[config.mk]
export PLATFORM = asap7
export DESIGN_NAME = zicsr_access_ctrl
export DESIGN_NICKNAME = d
export VERILOG_FILES = /design/src/rtl/zicsr_access_ctrl_pkg.sv /design/src/rtl/zicsr_access_ctrl_lookup.sv /design/src/rtl/zicsr_access_ctrl.sv
export SDC_FILE = /design/constraint.sdc
export NUM_CORES = 1
export LEC_CHECK = 0
export BUFFER_PORTS_ARGS = -buffer_cell BUFx2_ASAP7_75t_R
export CORE_MARGIN = 1
export CORE_UTILIZATION = 58
export CORNER = WC
export DETAILED_ROUTE_END_ITERATION = 7
export MAX_ROUTING_LAYER = M5
export PLACE_DENSITY = 0.88
export SLEW_MARGIN = 25
export SYNTH_ARGS = -nofsm -noshare
export SYNTH_HDL_FRONTEND = slang
export SYNTH_SLANG_ARGS = --single-unit
[constraint.sdc]
# times in ps, capacitances in fF
create_clock -name clk -period 1340 [get_ports clk]
set_clock_uncertainty 20 [all_clocks]
set_input_delay 201 -clock clk [delete_from_list [all_inputs] [get_ports clk]]
set_output_delay 201 -clock clk [all_outputs]
set_load 0.5 [all_outputs]
[src/rtl/zicsr_access_ctrl_pkg.sv]
// Shared types and constants for the Zicsr access controller: operation and
// FSM encodings, the per-CSR descriptor, architectural addresses and the
// read-modify helper.
`ifndef XLEN
`define XLEN 32
`endif

package ZICSRType;

  localparam int XLEN    = `XLEN;
  localparam int NUM_CSR = 4;

  // Storage slot order inside the controller.
  localparam int IDX_USTATUS = 0;
  localparam int IDX_MSTATUS = 1;
  localparam int IDX_MTVEC   = 2;
  localparam int IDX_MHARTID = 3;

  // Architectural CSR addresses used as descriptor Names.
  localparam logic [11:0] USTATUS_NAME = 12'h000;
  localparam logic [11:0] MSTATUS_NAME = 12'h300;
  localparam logic [11:0] MTVEC_NAME   = 12'h305;
  localparam logic [11:0] MHARTID_NAME = 12'hF14;

  localparam logic [XLEN-1:0] MSTATUS_DEFAULT = XLEN'(32'h0000_1880);
  localparam logic [XLEN-1:0] MTVEC_DEFAULT   = XLEN'(32'h8000_0000);

  typedef enum logic [1:0] {
    RW = 2'b01,
    RS = 2'b10,
    RC = 2'b11
  } csrOp;

  typedef enum logic [1:0] {
    IDLE  = 2'b00,
    READ  = 2'b01,
    WRITE = 2'b10,
    RESP  = 2'b11
  } csr_state_e;

  typedef struct packed {
    logic [11:0]     Name;
    logic [XLEN-1:0] DefaultValue;
    logic            WriteEn;
    logic            ReadEn;
    logic            InternalWriteEn;
    logic [XLEN-1:0] InternalWriteData;
  } csrCtrl;

  // Value a CSR instruction would leave in the register given the captured
  // old value. An unknown opcode leaves the old value untouched.
  function automatic logic [XLEN-1:0] csr_modify(input csrOp op,
                                                  input logic [XLEN-1:0] old_val,
                                                  input logic [XLEN-1:0] wdata);
    logic [XLEN-1:0] res;
    res = old_val;
    case (op)
      RW:      res = wdata;
      RS:      res = old_val | wdata;
      RC:      res = old_val & ~wdata;
      default: res = old_val;
    endcase
    return res;
  endfunction

endpackage

[src/rtl/zicsr_access_ctrl_lookup.sv]
// Combinational CSR address decoder: matches the latched address against the
// descriptor Names and returns hit, one-hot slot, permissions and value.
module zicsr_csr_lookup
  import ZICSRType::*;
(
  input  logic [11:0]        addr_i,
  input  logic [11:0]        name_i     [NUM_CSR],
  input  logic [NUM_CSR-1:0] read_en_i,
  input  logic [NUM_CSR-1:0] write_en_i,
  input  logic [XLEN-1:0]    value_i    [NUM_CSR],
  output logic               hit_o,
  output logic [NUM_CSR-1:0] onehot_o,
  output logic               read_en_o,
  output logic               write_en_o,
  output logic [XLEN-1:0]    value_o
);

  genvar gi;
  generate
    for (gi = 0; gi < NUM_CSR; gi++) begin : g_match
      assign onehot_o[gi] = (addr_i == name_i[gi]);
    end
  endgenerate

  assign hit_o      = |onehot_o;
  assign read_en_o  = |(onehot_o & read_en_i);
  assign write_en_o = |(onehot_o & write_en_i);

  // One-hot OR mux of the selected register value (zero on a miss).
  always_comb begin
    value_o = '0;
    for (int i = 0; i < NUM_CSR; i++) begin
      if (onehot_o[i]) value_o = value_o | value_i[i];
    end
  end

endmodule

[src/rtl/zicsr_access_ctrl.sv]
// Zicsr access controller: holds ustatus/mstatus/mtvec/mhartid, serialises
// CSRRW/CSRRS/CSRRC through IDLE->READ->WRITE->RESP and lets per-cycle
// internal writes override software commits to the same CSR.
module zicsr_access_ctrl
  import ZICSRType::*;
(
  input  logic            clk,
  input  logic            reset,
  input  csrCtrl          ustatus_ctrl,
  input  csrCtrl          mstatus_ctrl,
  input  csrCtrl          mtvec_ctrl,
  input  csrCtrl          mhartid_ctrl,
  input  logic            ReqValid,
  output logic            ReqReady,
  input  csrOp            ReqOp,
  input  logic [11:0]     ReqAddr,
  input  logic [XLEN-1:0] ReqWData,
  input  logic            Flush,
  output logic            RspValid,
  input  logic            RspReady,
  output logic [XLEN-1:0] RspRData,
  output logic            RspIllegal,
  output logic            RspDropped,
  output logic [XLEN-1:0] ustatus_q,
  output logic [XLEN-1:0] mstatus_q,
  output logic [XLEN-1:0] mtvec_q,
  output logic [XLEN-1:0] mhartid_q
);

  csrCtrl             ctrl_a   [NUM_CSR];
  logic [11:0]        name_a   [NUM_CSR];
  logic [NUM_CSR-1:0] re_vec;
  logic [NUM_CSR-1:0] we_vec;
  logic [NUM_CSR-1:0] iwe_vec;

  logic [XLEN-1:0]    csr_q    [NUM_CSR];
  logic [XLEN-1:0]    csr_d    [NUM_CSR];

  csr_state_e         state_q, state_d;
  csrOp               op_q;
  logic [11:0]        addr_q;
  logic [XLEN-1:0]    wdata_q;
  logic [XLEN-1:0]    old_q;
  logic               illegal_q;
  logic               intent_q;
  logic               dropped_q;
  logic [NUM_CSR-1:0] target_q;
  logic [XLEN-1:0]    rsp_rdata_q;
  logic               rsp_illegal_q;
  logic               rsp_dropped_q;

  logic               lk_hit;
  logic [NUM_CSR-1:0] lk_onehot;
  logic               lk_read_en;
  logic               lk_write_en;
  logic [XLEN-1:0]    lk_value;

  logic               intent_now;
  logic               dropped_now;
  logic               commit;
  logic [XLEN-1:0]    new_val;

  assign ctrl_a[IDX_USTATUS] = ustatus_ctrl;
  assign ctrl_a[IDX_MSTATUS] = mstatus_ctrl;
  assign ctrl_a[IDX_MTVEC]   = mtvec_ctrl;
  assign ctrl_a[IDX_MHARTID] = mhartid_ctrl;

  genvar gi;
  generate
    for (gi = 0; gi < NUM_CSR; gi++) begin : g_desc
      assign name_a[gi]  = ctrl_a[gi].Name;
      assign re_vec[gi]  = ctrl_a[gi].ReadEn;
      assign we_vec[gi]  = ctrl_a[gi].WriteEn;
      assign iwe_vec[gi] = ctrl_a[gi].InternalWriteEn;
    end
  endgenerate

  zicsr_csr_lookup u_lookup (
    .addr_i     (addr_q),
    .name_i     (name_a),
    .read_en_i  (re_vec),
    .write_en_i (we_vec),
    .value_i    (csr_q),
    .hit_o      (lk_hit),
    .onehot_o   (lk_onehot),
    .read_en_o  (lk_read_en),
    .write_en_o (lk_write_en),
    .value_o    (lk_value)
  );

  // A zero mask on RS/RC is a pure read; RW always writes.
  assign intent_now  = (op_q == RW) || (wdata_q != '0);
  // An internal write to the target in either READ or WRITE loses the software write.
  assign dropped_now = dropped_q | (|(target_q & iwe_vec));
  assign new_val     = csr_modify(op_q, old_q, wdata_q);

  // State register.
  always_ff @(posedge clk) begin
    if (reset) state_q <= IDLE;
    else       state_q <= state_d;
  end

  // Next-state and handshake/commit decode.
  always_comb begin
    state_d  = state_q;
    ReqReady = 1'b0;
    commit   = 1'b0;
    case (state_q)
      IDLE: begin
        ReqReady = 1'b1;
        if (ReqValid) state_d = READ;
      end
      READ: begin
        state_d = Flush ? IDLE : WRITE;
      end
      WRITE: begin
        commit  = intent_q & ~illegal_q & ~dropped_now;
        state_d = RESP;
      end
      RESP: begin
        if (RspReady) state_d = IDLE;
      end
      default: state_d = IDLE;
    endcase
  end

  // Request latches, READ-stage capture and response registers.
  always_ff @(posedge clk) begin
    if (reset) begin
      op_q          <= RW;
      addr_q        <= '0;
      wdata_q       <= '0;
      old_q         <= '0;
      illegal_q     <= 1'b0;
      intent_q      <= 1'b0;
      dropped_q     <= 1'b0;
      target_q      <= '0;
      rsp_rdata_q   <= '0;
      rsp_illegal_q <= 1'b0;
      rsp_dropped_q <= 1'b0;
    end else begin
      case (state_q)
        IDLE: begin
          if (ReqValid) begin
            op_q    <= ReqOp;
            addr_q  <= ReqAddr;
            wdata_q <= ReqWData;
          end
        end
        READ: begin
          old_q     <= lk_read_en ? lk_value : '0;
          illegal_q <= ~lk_hit | (intent_now & ~lk_write_en);
          intent_q  <= intent_now;
          target_q  <= lk_onehot;
          dropped_q <= |(lk_onehot & iwe_vec);
        end
        WRITE: begin
          rsp_rdata_q   <= illegal_q ? '0 : old_q;
          rsp_illegal_q <= illegal_q;
          rsp_dropped_q <= dropped_now;
        end
        default: ;
      endcase
    end
  end

  // Per-CSR storage: reset to descriptor default, internal write beats software commit.
  generate
    for (gi = 0; gi < NUM_CSR; gi++) begin : g_csr
      assign csr_d[gi] = ctrl_a[gi].InternalWriteEn       ? ctrl_a[gi].InternalWriteData :
                         (commit && target_q[gi])         ? new_val :
                                                            csr_q[gi];
      always_ff @(posedge clk) begin
        if (reset) csr_q[gi] <= ctrl_a[gi].DefaultValue;
        else       csr_q[gi] <= csr_d[gi];
      end
    end
  endgenerate

  assign RspValid   = (state_q == RESP);
  assign RspRData   = rsp_rdata_q;
  assign RspIllegal = rsp_illegal_q;
  assign RspDropped = rsp_dropped_q;

  assign ustatus_q  = csr_q[IDX_USTATUS];
  assign mstatus_q  = csr_q[IDX_MSTATUS];
  assign mtvec_q    = csr_q[IDX_MTVEC];
  assign mhartid_q  = csr_q[IDX_MHARTID];

endmodule

==> Word-level counts from Yosys, hierarchy flattened <==
Index checks and enable logic that the tools add are counted.
{ "op_classes": {"mux": 25, "n_eq_ne": 12, "bitwise": 19, "n_reduce_logical": 18} }
{ "op_table": {"columns": ["cell", "count"], "rows": [
  ["two-way mux 32 bit", 18],
  ["bitwise OR 32 bit", 4],
  ["case mux 32 bit (3 select lines)", 1],
  ["equality test 12 bit", 4],
  ["bitwise AND 32 bit", 1],
  ["NOT 32 bit", 1],
  ["nonzero test 32 bit", 1],
  ["OR reduction 4 bit", 5],
  ["bitwise AND 4 bit", 4],
  ["nonzero test 3 bit", 4],
  ["equality test 2 bit (second input constant)", 4],
  ["case mux 2 bit (4 select lines)", 1],
  ["two-way mux 2 bit", 3],
  ["equality test 2 x 1 -> 1 bit (second input constant)", 2],
  ["logical AND 1 bit", 4],
  ["NOT 1 bit", 4],
  ["AND reduction 2 bit", 2],
  ["bitwise AND 1 bit", 3],
  ["logical NOT 2 bit", 1],
  ["two-way mux 1 bit", 2],
  ["!= test 2 x 1 -> 1 bit (second input constant)", 1],
  ["!= test 2 bit (second input constant)", 1],
  ["bitwise OR 1 bit", 2],
  ["logical OR 1 bit", 1]
]} }
{ "word_totals": {"register_bits": 249, "output_inout_bits": 164, "inputBits": 367, "word_cells": 90} }

==> Depth between registers and ports, before layout <==
Gate-level depths: netlist of run 1.
{ "depth": {"depth_word": 10, "depth_mapped": 8, "depth_no_buf": 6} }

==> By module <==
Synthesis of run 1 repeated with hierarchy kept, for this count alone.
{ "unflattened": {"hier_cells": 1865, "hier_area_um2": 226.777} }
{ "modules_own_cells": {"columns": ["mod", "cells_per_inst", "area_per_inst_um2", "seq_area_each_um2", "n_inst"], "rows": [
  ["zicsr_access_ctrl", 1687, 200.490, 72.608, 1],
  ["zicsr_csr_lookup", 178, 26.288, 0.000, 1]
]} }

==> Worst setup path after synthesis of run 1 <==
OpenSTA, ideal clock, no wires.
{ "synth_timing": {"path_type": "input to register", "startpoint": "in ustatus_ctrl[32] (netlist bit)", "endpoint": "reg csr_q (netlist bit ustatus_q[11])", "required_ps": 1291.8, "setup_ps": 28.2, "setup_slack_ps": 748.2, "path_buffers": 1, "arrival_ps": 543.6, "stages": 5, "cell_sequence": "AO222x2 > OR5x1 > OAI21x1 > BUFx2 > AO21x2"} }
{ "synth_between": {"elab_chain_len": 8, "elab_cells_between_ends": 10, "cone_classes": "mux: 3; bitwise: 4; reduce/logical: 3"} }
{ "synth_lines": {"columns": ["item", "line", "source"], "rows": [
  ["from (decl)", "zicsr_access_ctrl.sv:9", "input csrCtrl ustatus_ctrl,"],
  ["bitwise AND 4 bit", "zicsr_access_ctrl.sv:94", "assign dropped_now = dropped_q | (|(target_q & iwe_vec));"],
  ["OR reduction 4 bit", "zicsr_access_ctrl.sv:94", null],
  ["bitwise OR 1 bit", "zicsr_access_ctrl.sv:94", null],
  ["NOT 1 bit", "zicsr_access_ctrl.sv:117", "commit = intent_q & ~illegal_q & ~dropped_now;"],
  ["bitwise AND 1 bit", "zicsr_access_ctrl.sv:117", null],
  ["two-way mux 1 bit", "zicsr_access_ctrl.sv:108", "case (state_q)"],
  ["logical AND 1 bit", "zicsr_access_ctrl.sv:171", "(commit && target_q[gi]) ? new_val :"],
  ["nonzero test 3 bit (no source line)", null, null],
  ["to (signal, indexed assignment)", "zicsr_access_ctrl.sv:174", "if (reset) csr_q[gi] <= ctrl_a[gi].DefaultValue;"],
  ["to (signal, indexed assignment)", "zicsr_access_ctrl.sv:175", "else csr_q[gi] <= csr_d[gi];"],
  ["to (decl)", "zicsr_access_ctrl.sv:36", "logic [XLEN-1:0] csr_q [NUM_CSR];"]
]} }
Parallel ways exist; a longest one is shown, timed or not.
A chain may end at the register's enable or synchronous reset.

==> Final worst setup path of run 1 <==
{ "layout_timing": {"startpoint": "reg op_q[1]", "endpoint": "reg csr_q (netlist bit mhartid_q[25])"} }
{ "layout_between": {"elab_chain_len": 5, "elab_cells_between_ends": 7, "cone_classes": "eq/ne: 3; mux: 4"} }
{ "layout_lines": {"columns": ["item", "line", "source"], "rows": [
  ["from (decl)", "zicsr_access_ctrl.sv:40", "csrOp op_q;"],
  ["from (signal assigned)", "zicsr_access_ctrl.sv:145", "op_q <= ReqOp;"],
  ["equality test 2 bit / equality test 2 x 1 -> 1 bit (equally long branches)", "zicsr_access_ctrl_pkg.sv:57", "case (op)"],
  ["case mux 32 bit (3 select lines) *", "zicsr_access_ctrl_pkg.sv:57", null],
  ["two-way mux 32 bit *", "zicsr_access_ctrl.sv:171", null],
  ["two-way mux 32 bit *", "zicsr_access_ctrl.sv:170", "assign csr_d[gi] = ctrl_a[gi].InternalWriteEn ? ctrl_a[gi].InternalWriteData :"],
  ["two-way mux 32 bit *", "zicsr_access_ctrl.sv:174", null]
]} }
Mark *: on every way between the ends. The rest lies on a longest branch, timed or not. The select of a mux whose other input is x is not followed.

==> results.md, run 1 <==
* First DRT Iteration DRCs at between 400 and 500
* #FFs+latches synth at about 250
* Post-route setup TNS at 0 ps
* Worst path cell trace: BUFx2 > XNOR2x2 > AO22x1 > NOR2x1 > AO21x1 > AO21x1 > AO21x2
* Mean post-synth cell area at 0.117 µm²
* Worst-Skew Late Latency at 151 ps
* Remaining antenna violation count after routing at 0
* Top post-synthesis cells by area: DFFHQNx1 (32%), AO21x1 (11%), NOR2x1 (11%), BUFx2 (5.7%), OA211x2 (5.1%)
* Number of placement rows at 73
* Via count at 19600
* Die width at 21.9 µm
* Number of diodes at 0
* Share of cells above drive strength 1 at 0.475
* Critical path launch point type: flop
* GRT Resource Usage Total at 0.213
* Core area at 391 µm²
* Yosys warnings at 1
* Slew @ Worst Pin at roughly 230 ps
* Die height at around 22 µm
* Main synth FF type: DFFHQNx1
* Post-synth ARST share at 0
* Netlist cell types at 31
* CTS tree: built
* Sequential fraction of the synthesis area at 0.317
* Fin crit share at 0.481
* # DRC at 0
* Mapped cell area at 229 µm²
* Pwr dens at 1760 nW/µm²
* Worst Path Arrival at 752 ps
* Critical Path RT at 1447 ps
* Root Buffer: BUFx4
* Most frequent CP cell: AO21x1
* Yosys top cell by area: DFFHQNx1
* Drt pass-1 iters at 6
* Gpl congestion at 0.665
* M2 wire length at 2.34 mm
* Congestion Overflow GR at 0
* Syn nets at 2315
* Setup Buffers After CTS at 0
* Slew HR at 0.294
* M3 WL post-DR at 2.97 mm
* Max VDD drop at 0.000815 V
* CTS Buf Count at 30
* Slowest cell on crit path: DFFHQNx3
* Clock Sink Count at roughly 250
* PortBufs at 530
* Fmax at 1550 MHz
* Largest stage delay, worst path at 163 ps
* Clk buf depth at 3
* Largest net degree at the start of global routing at 97
* Critical Path End Type: flop
* Wire per inst at 2.70 µm
* Final Max Tran Viols at 0
* Fill cell count at 1977
* Type of the worst setup path: reg2reg
* Die area at 478 µm²
* Worst min path class: reg2reg
* Initial core utilization at 0.585
* Post_cts resized at 0
* Design Power at 476 µW
* Placed cell area at 259 µm²
* H-tree level count at 1
* Nets@finish at roughly 2700
* RSZ-0062 raised after global routing: false
* Pleak at approximately 3400 nW
* Syn Inst Count at 1948
* Status: finished clean
* Hold Buf Count CTS at 0
* Number of global-route vias before repair at about 18000
* Vias per cell at 7.77
* Worst Path Max Fanout at 33
* Cell with the most instances after synthesis: AO21x1
* HPWL after detailed placement at 5.23 mm
* Max-cap violation count at 0
* Post-Route WL at 6.82 mm
* M4 wire len at between 1 and 1.5 mm
* Top post-synthesis cells by count: AO21x1 (295), NOR2x1 (280), DFFHQNx1 (249)
* IO Count at 531
* Final Cell Area at 271 µm²
* Hold Vio Cnt, Final at 0
* Final Util at 0.693
* Area delta synth->final at 18.3%
* CTS clk-pin slew, worst paths at 24 ps
* Setup violators final at 0
* Share of the synthesized area in the top cell type at 0.317
* Min cycle time layout at 645 ps
* First-pass GRT wire length at 9.92 mm
-- final cells by class --
type	instances	area (µm²)	area share
Tap cell	146	4.26	0.0157
Inverter	195	8.63	0.0319
Clock buffer	53	7.68	0.0284
Clock inverter	2	0.146	0.000539
Multi-Input combinational cell	1307	132	0.489
Sequential cell	249	72.7	0.269
Timing Repair Buffer	575	45.0	0.166
-- worst max-delay path, delay by kind of cell, from the launching register on --
kind / cells / cell delay, ps
compound gates: 4 / 169
flops: 1 / 163
buf+inv: 1 / 140
xor+xnor: 1 / 88
simple gates: 1 / 24
-- layout by cell type, fill, tap and decap left out, types with 2 or more instances in the layout --
master and instances:
AND4x1 21, OA22x2 32, BUFx2 548, NAND2x1 69
OA21x2 33, OA211x2 100, INVx1 191, OR3x1 34
BUFx8 28, AOI21x1 18, OAI21x1 6, BUFx4 3
NOR2x1 280, OAI22x1 34, AO21x1 294, INVx3 2
AND5x1 12, BUFx6f 9, AOI22x1 2, INVx2 3
XNOR2x2 28, XOR2x2 48, BUFx10 13, BUFx16f 2
OR2x2 33, AND2x2 115, NAND3x1 4, AO22x1 34
DFFHQNx1 247, BUFx3 6, BUFx5 4, BUFx4f 14
AO21x2 105
-- report_power, final --
part,switching [mW],internal (mW),total (mW)
logic,0.0515,0.0676,0.122
clock network,0.0631,0.0818,0.145
registers,0.0174,0.191,0.209
-- metrics by stage --
step | instances | hold WS (ps) | setup slack (ps)
3_5_place_dp | 2456 | 60.1 | 558
3_3_place_gp | 2450 | 59.7 | 566
2_1_floorplan | 1948 | 56.5 | 748
5_1_grt | 2527 | 59.1 | 676
4_1_cts | 2511 | 61.2 | 704
6_report | 2527 | 61.7 | 695
-- layer usage --
metal / track usage / share of wire
M6: - / 0
M2: 0.384 / 0.34
M4: 0.0629 / 0.17
M7: - / 0
M3: 0.306 / 0.44
M5: 0.0503 / 0.052
-- kinds of logic after synthesis --
logic type / synth area share
simple gates: 0.222
xor+xnor: 0.0533
flops: 0.317
compound gates: 0.302
buf+inv: 0.105
-- path summary, 6_finish.rpt --
check | slack (ps) | endpoint | start | cells past startpoint
max | 695 | mhartid_q[25] | op_q[1] | 7
max reg2reg | 695 | mhartid_q[25] | op_q[1] | 7
min | 62 | old_q[20] | old_q[20] | 1
min reg2reg | 62 | old_q[20] | old_q[20] | 1
-- state kept, by name (all words and copies together), names as in the netlist --
name,count
old_q,32
illegal_q,1
mhartid_q,32
addr_q,12
intent_q,1
wdata_q,32
mtvec_q,32
ustatus_q,32
RspRData,32
state_q,2
target_q,4
mstatus_q,32
RspDropped,1
op_q,2
RspIllegal,1
dropped_q,1
Note: power is estimated with default switching activity, not from simulation.
==> inputs of run 2 (changes only) <==
--- a/config.mk
+++ b/config.mk
@@ -5,13 +5,14 @@
 export SDC_FILE = /design/constraint.sdc
 export NUM_CORES = 1
 export LEC_CHECK = 0
+export ABC_AREA = 1
 export BUFFER_PORTS_ARGS = -buffer_cell BUFx2_ASAP7_75t_R
 export CORE_MARGIN = 1
-export CORE_UTILIZATION = 58
+export CORE_UTILIZATION = 54
 export CORNER = WC
 export DETAILED_ROUTE_END_ITERATION = 7
 export MAX_ROUTING_LAYER = M5
-export PLACE_DENSITY = 0.88
+export PLACE_DENSITY = 0.83
 export SLEW_MARGIN = 25
 export SYNTH_ARGS = -nofsm -noshare
 export SYNTH_HDL_FRONTEND = slang
==> constraint.sdc (replaced) <==
# times in ps, capacitances in fF
create_clock -name clk -period 620 [get_ports clk]
set_clock_uncertainty 20 [all_clocks]
set_input_delay 93 -clock clk [delete_from_list [all_inputs] [get_ports clk]]
set_output_delay 93 -clock clk [all_outputs]
set_load 0.5 [all_outputs]
==> run 2 against run 1 <==
Effect of this change: combinational power rose to 2.9 times the previous value; synthesized area rose by 5.3%; power rose by 130%; worst setup slack got worse by 630 ps; register-to-register slack got worse by 630 ps; global-route usage rose by 0.63 points; die area rose by 12%; sequential cell count did not move; routed wire length rose by 17%; sequential share of layout area fell by 3.5 points; synthesized cell count rose by 11%; clock power rose by 110%; critical endpoint is now old_q[1].
==> results.md, run 2 <==
* Sequential fraction of the synthesis area at 0.301
* Fill cell count at 1965
* Pleak at 3640 nW
* Yosys warnings at 1
* Min cycle time layout at ~550 ps
* Mapped cell area at 241 µm²
* First-pass GRT wire length at between 10 and 15 mm
* Number of global-route vias before repair at 20900
* Nets@finish at around 3300
* Slew HR at 0.209
* Final cell count without fillers at 3142
* M2 usage at 0.349
* Area delta synth->final at 29.3%
* Main synth FF type: DFFHQNx1
* First DRT Iteration DRCs at 485
* Core area at 438 µm²
* Initial core utilization at 0.550
* CTS Buf Count at 31
* Grt M3 use at 0.369
* Top post-synthesis cells by area: DFFHQNx1 (30%), NOR2x1 (10%), INVx1 (8.6%), AO21x1 (7.9%), OAI22x1 (7.7%)
* Pwr dens at about 3500 nW/µm²
* Die height at 23.1 µm
* HPWL after detailed placement at 5.81 mm
* GR M4 Demand/Resource at 0.0471
* CTS clk-pin slew, worst paths at 24 ps
* IO Count at 531
* Slew @ Worst Pin at between 200 and 300 ps
* Worst-Skew Late Latency at 152 ps
* Slowest cell on crit path: DFFHQNx1
* #FFs+latches synth at about 250
* Largest stage delay, worst path at 117 ps
* Congestion Overflow GR at 0
* Wire per inst at about 2.5 µm
* Post_cts resized at 0
* Yosys top cell by area: DFFHQNx1
* Hold slack at 6.84 ps
* M2 wire length at ~2.4 mm
* Placed cell area at 272 µm²
* Post-route setup TNS at 0 ps
* Root Buffer: BUFx4
* Max VDD drop at around 0.0021 V
* Most frequent CP cell: NOR2x1
* M4 wire len at ~1.1 mm
* M3 WL post-DR at 4.05 mm
* Gpl congestion at 0.653
* Via count at 22500
* Syn Inst Count at 2163
* Hold Vio Cnt, Final at 0
* Post-synth ARST share at 0
* Setup Buffers After CTS at 0
* Syn nets at ~2500
* Worst Path Max Fanout at 32
* Drt pass-1 iters at 4
* Critical Path End Type: flop
* Cell with the most instances after synthesis: INVx1
* Worst Path Arrival at ~670 ps
* Most common cell after layout, fill and taps aside: BUFx2
* Die width at 23.1 µm
* Final Cell Area at 311 µm²
* Post-route setup slack at slightly below 70 ps
* Die area at 534 µm²
* Status: finished clean
* Design Power at between 1 and 1.5 mW
* CTS tree: built
* Final Max Tran Viols at 0
* Final Util at 0.711
* RSZ-0062 raised after global routing: false
* Area of the multi-input gates at 130 µm²
* Setup violators final at 0
* Clk buf depth at 3
* Share of cells above drive strength 1 at 0.437
* Mean post-synth cell area at 0.111 µm²
* Share of the synthesized area in the top cell type at 0.301
* Worst min path class: in2reg
* Top post-synthesis cells by count: INVx1 (473), NOR2x1 (285), DFFHQNx1 (249)
* Placed cell count at 2681
* Vias per cell at 7.17
* Max-cap violation count at 0
* Critical Path RT at 734 ps
* Largest net degree at the start of global routing at 74
* Placement Setup Slack at between 80 and 90 ps
* Commonest non-fill, non-tap cells in the layout: BUFx2 (949), INVx1 (467), NOR2x1 (285), DFFHQNx1 (247), AO21x1 (218)
* Clock Sink Count at 249
* # DRC at 0
* Fin crit share at 0.890
* FF+latch area at about 73 µm²
* Worst path cell trace: XOR2x2 > NAND2x1 > NOR2x1 > NAND3x1 > NOR2x1 > NOR2x1 > AOI21x1 > BUFx5 > NAND2x1 > AOI21x1
* GR peak layer: M3
* Post-Route WL at around 8 mm
* Number of placement rows at 77
* Netlist cell types at 28
* Critical path launch point type: flop
* GRT Resource Usage Total at 0.219
* Fmax at 1810 MHz
* Type of the worst setup path: reg2reg
* Remaining antenna violation count after routing at 0
* H-tree level count at 1
* PortBufs at 530
* Number of diodes at 0
-- run 2: what timing repair did --
item	in CTS	in global routing
hold buffers	307	92
endpoints found under the hold margin	186	81
endpoints found under the setup margin	0	0
-- run 2: cells by family after synthesis --
group                  synth area share
AND/OR/NAND/NOR                   0.166
buffers and inverters             0.157
flip-flops                        0.301
XOR/XNOR                         0.0326
AO/OA/AOI/OAI                     0.342
-- run 2: report_power, final --
group          internal, mW  switching, mW  total, mW
registers             0.419         0.0245      0.444
logic                 0.176          0.178      0.357
clock network         0.168          0.133      0.301
-- run 2: cell type report --
cell class	count	area share
Timing Repair Buffer	989	0.243
Inverter	474	0.0671
Clock buffer	50	0.0233
Tap cell	154	0.0144
Multi-Input combinational cell	1226	0.419
Sequential cell	249	0.233
-- run 2: worst paths after layout --
path	startpoint	to	slack [ps]	cells after the start
hold / removal	mtvec_ctrl[36]	mtvec_q[1]	7	5
hold reg to reg	old_q[1]	old_q[1]	78	2
setup reg to reg	addr_q[3]	old_q[1]	68	10
setup / recovery	addr_q[3]	old_q[1]	68	10
-- run 2: critical path: cells and delay by family (launching register included) --
kind / cells / cell delay, ps
buf+inv: 1 / 63
flops: 1 / 117
xor+xnor: 1 / 61
compound gates: 2 / 35
simple gates: 6 / 198
-- run 2: layer usage --
metal  up-vias  part of all wire
M1        8480                 -
M2       11600              0.30
M3        2053              0.51
M4         380              0.14
M5           0             0.054
M6           0                 0
M7           -                 0
==> inputs of run 3 (changes only) <==
--- a/config.mk
+++ b/config.mk
@@ -8,11 +8,12 @@
 export ABC_AREA = 1
 export BUFFER_PORTS_ARGS = -buffer_cell BUFx2_ASAP7_75t_R
 export CORE_MARGIN = 1
-export CORE_UTILIZATION = 54
+export CORE_UTILIZATION = 55
 export CORNER = WC
+export CTS_BUF_LIST = BUFx4_ASAP7_75t_R BUFx8_ASAP7_75t_R
 export DETAILED_ROUTE_END_ITERATION = 7
-export MAX_ROUTING_LAYER = M5
-export PLACE_DENSITY = 0.83
+export PLACE_DENSITY = 0.84
+export RECOVER_POWER = 50
 export SLEW_MARGIN = 25
 export SYNTH_ARGS = -nofsm -noshare
 export SYNTH_HDL_FRONTEND = slang
==> run 3 against run 2 <==
Effect of this change: the flow now finishes with violations (slew limit); via count rose by 0.86%; die area fell by 1.7%; combinational power barely moved; critical endpoint is now illegal_q; largest power group unchanged.
==> results.md, run 3 (synthesis gave the netlist of run 2 again) <==
* CTS tree: built
* HPWL after detailed placement at 5.73 mm
* Post_cts resized at 0
* Wire per inst at 2.55 µm
* Die height at roughly 23 µm
* Commonest non-fill, non-tap cells in the layout: BUFx2 (967), INVx1 (470), NOR2x1 (285), DFFHQNx1 (247), AO21x1 (218)
* First-pass GRT wire length at between 10 and 15 mm
* Clk buf depth at 3
* Largest net degree at the start of global routing at 67
* GRT Resource Usage Total at 0.174
* Clock Sink Count at 249
* Hold Vio Cnt, Final at 0
* Worst Path Arrival at 695 ps
* Gpl congestion at about 0.61
* Post-Route WL at between 8 and 9 mm
* Most common cell after layout, fill and taps aside: BUFx2
* Critical Path RT at between 700 and 800 ps
* Worst Path Max Fanout at 19
* Fill cell count at roughly 1800
* Fin crit share at 0.912
* Area of the multi-input gates at 130 µm²
* FF+latch area at 72.6 µm²
* Type of the worst setup path: reg2reg
* Drt pass-1 iters at 4
* Post-route setup TNS at 0 ps
* Top delay family on crit path: simple AND/OR/NAND/NOR gates
* Slew @ Worst Pin at 360 ps
* Max-cap violation count at 0
* Failing checks: slew limit
* Worst path cell trace: NAND2x1 > BUFx2 > NAND3x1 > NOR2x1 > NAND3x1 > NAND2x1 > OAI21x1 > NAND3x1 > BUFx2 > AOI21x1 > BUFx2
* Area delta synth->final at 30.0%
* Core area at 434 µm²
* Post-route setup slack at 54.3 ps
* Largest stage delay, worst path at 101 ps
* Status: finished, violations left
* Die width at 22.9 µm
* Vias per cell at 7.17
* Nets@finish at 3357
* Number of global-route vias before repair at roughly 22000
* Number of diodes at 0
* Placed cell area at 272 µm²
* Die area at 526 µm²
* CTS clk-pin slew, worst paths at 25 ps
* Slowest cell on crit path: DFFHQNx1
* Worst-Skew Late Latency at 157 ps
* Critical Path End Type: flop
* RSZ-0062 raised after global routing: false
* Final Max Tran Viols at 34
* Final Cell Area at 313 µm²
* Critical path launch point type: flop
* Min cycle time layout at 566 ps
* Max VDD drop at approximately 0.0021 V
* IO Count at 531
* Buf/Inv on CP at 3
* Root Buffer: BUFx4
* Congestion Overflow GR at 0
* Placement Setup Slack at 90.8 ps
* Pwr dens at 3640 nW/µm²
* Setup violators final at 0
* First DRT Iteration DRCs at 384
* Number of placement rows at 77
* Via count at 22700
* Share of cells above drive strength 1 at 0.441
* Final Util at 0.721
* Worst min path class: in2reg
* Fmax at about 1800 MHz
* Initial core utilization at 0.554
* CTS Buf Count at 31
* # DRC at 0
* Remaining antenna violation count after routing at 0
* H-tree level count at 1
* Slew HR at -0.124
* Pleak at 3670 nW
* PortBufs at between 500 and 600
==> run 3: worst min-delay path: cells and delay by family <==
kind / cells / cell delay (ps)
buffers and inverters: 2 / 38
AOI/OAI and AO/OA: 3 / 70
==> run 3: what timing repair did <==
action | in CTS | in global routing
endpoints found under the hold margin | 189 | 80
setup buffers | 0 | 0
hold buffers | 331 | 95
setup endpoints to repair | 0 | 0
==> run 3: worst paths after layout <==
path                                       start            end  cells past startpoint  slack, ps
worst max-delay path                     op_q[1]      illegal_q                     11         54
worst min-delay path            ustatus_ctrl[31]  ustatus_q[31]                      5          6
worst max register to register           op_q[1]      illegal_q                     11         54
worst min register to register         old_q[27]      old_q[27]                      2         78
==> run 3: per-stage QoR <==
step	hold slack, ps	total power, mW	instances
2_1_floorplan	74.3	0.676	2163
3_3_place_gp	77.7	0.757	2676
3_5_place_dp	78.1	0.761	2678
4_1_cts	0.0159	1.12	3067
5_1_grt	-0.750	1.17	3169
6_report	5.96	1.14	3169
==> run 3: layout make-up <==
class | instances | share of cell area
multi-input combinational | 1226 | 0.416
timing repair buffer | 1008 | 0.244
sequential | 249 | 0.232
inverter | 474 | 0.0665
clock buffer | 53 | 0.0261
tap | 154 | 0.0143
clock inverter | 5 | 0.00102
==> run 3: routing by layer <==
metal	GRT usage	vias up	share of wire	routed length, µm
M7	0	-	0	0
M6	0	0	0	0
M5	0.0681	0	0.067	545
M4	0.0624	453	0.15	1180
M3	0.378	2163	0.51	4100
M2	0.335	11600	0.28	2250
M1	-	8526	-	-
==> run 3: where the power goes <==
part / switching, mW / total [mW] / internal [mW]
clock network: 0.140 / 0.338 / 0.197
registers: 0.0251 / 0.445 / 0.419
logic: 0.178 / 0.357 / 0.177
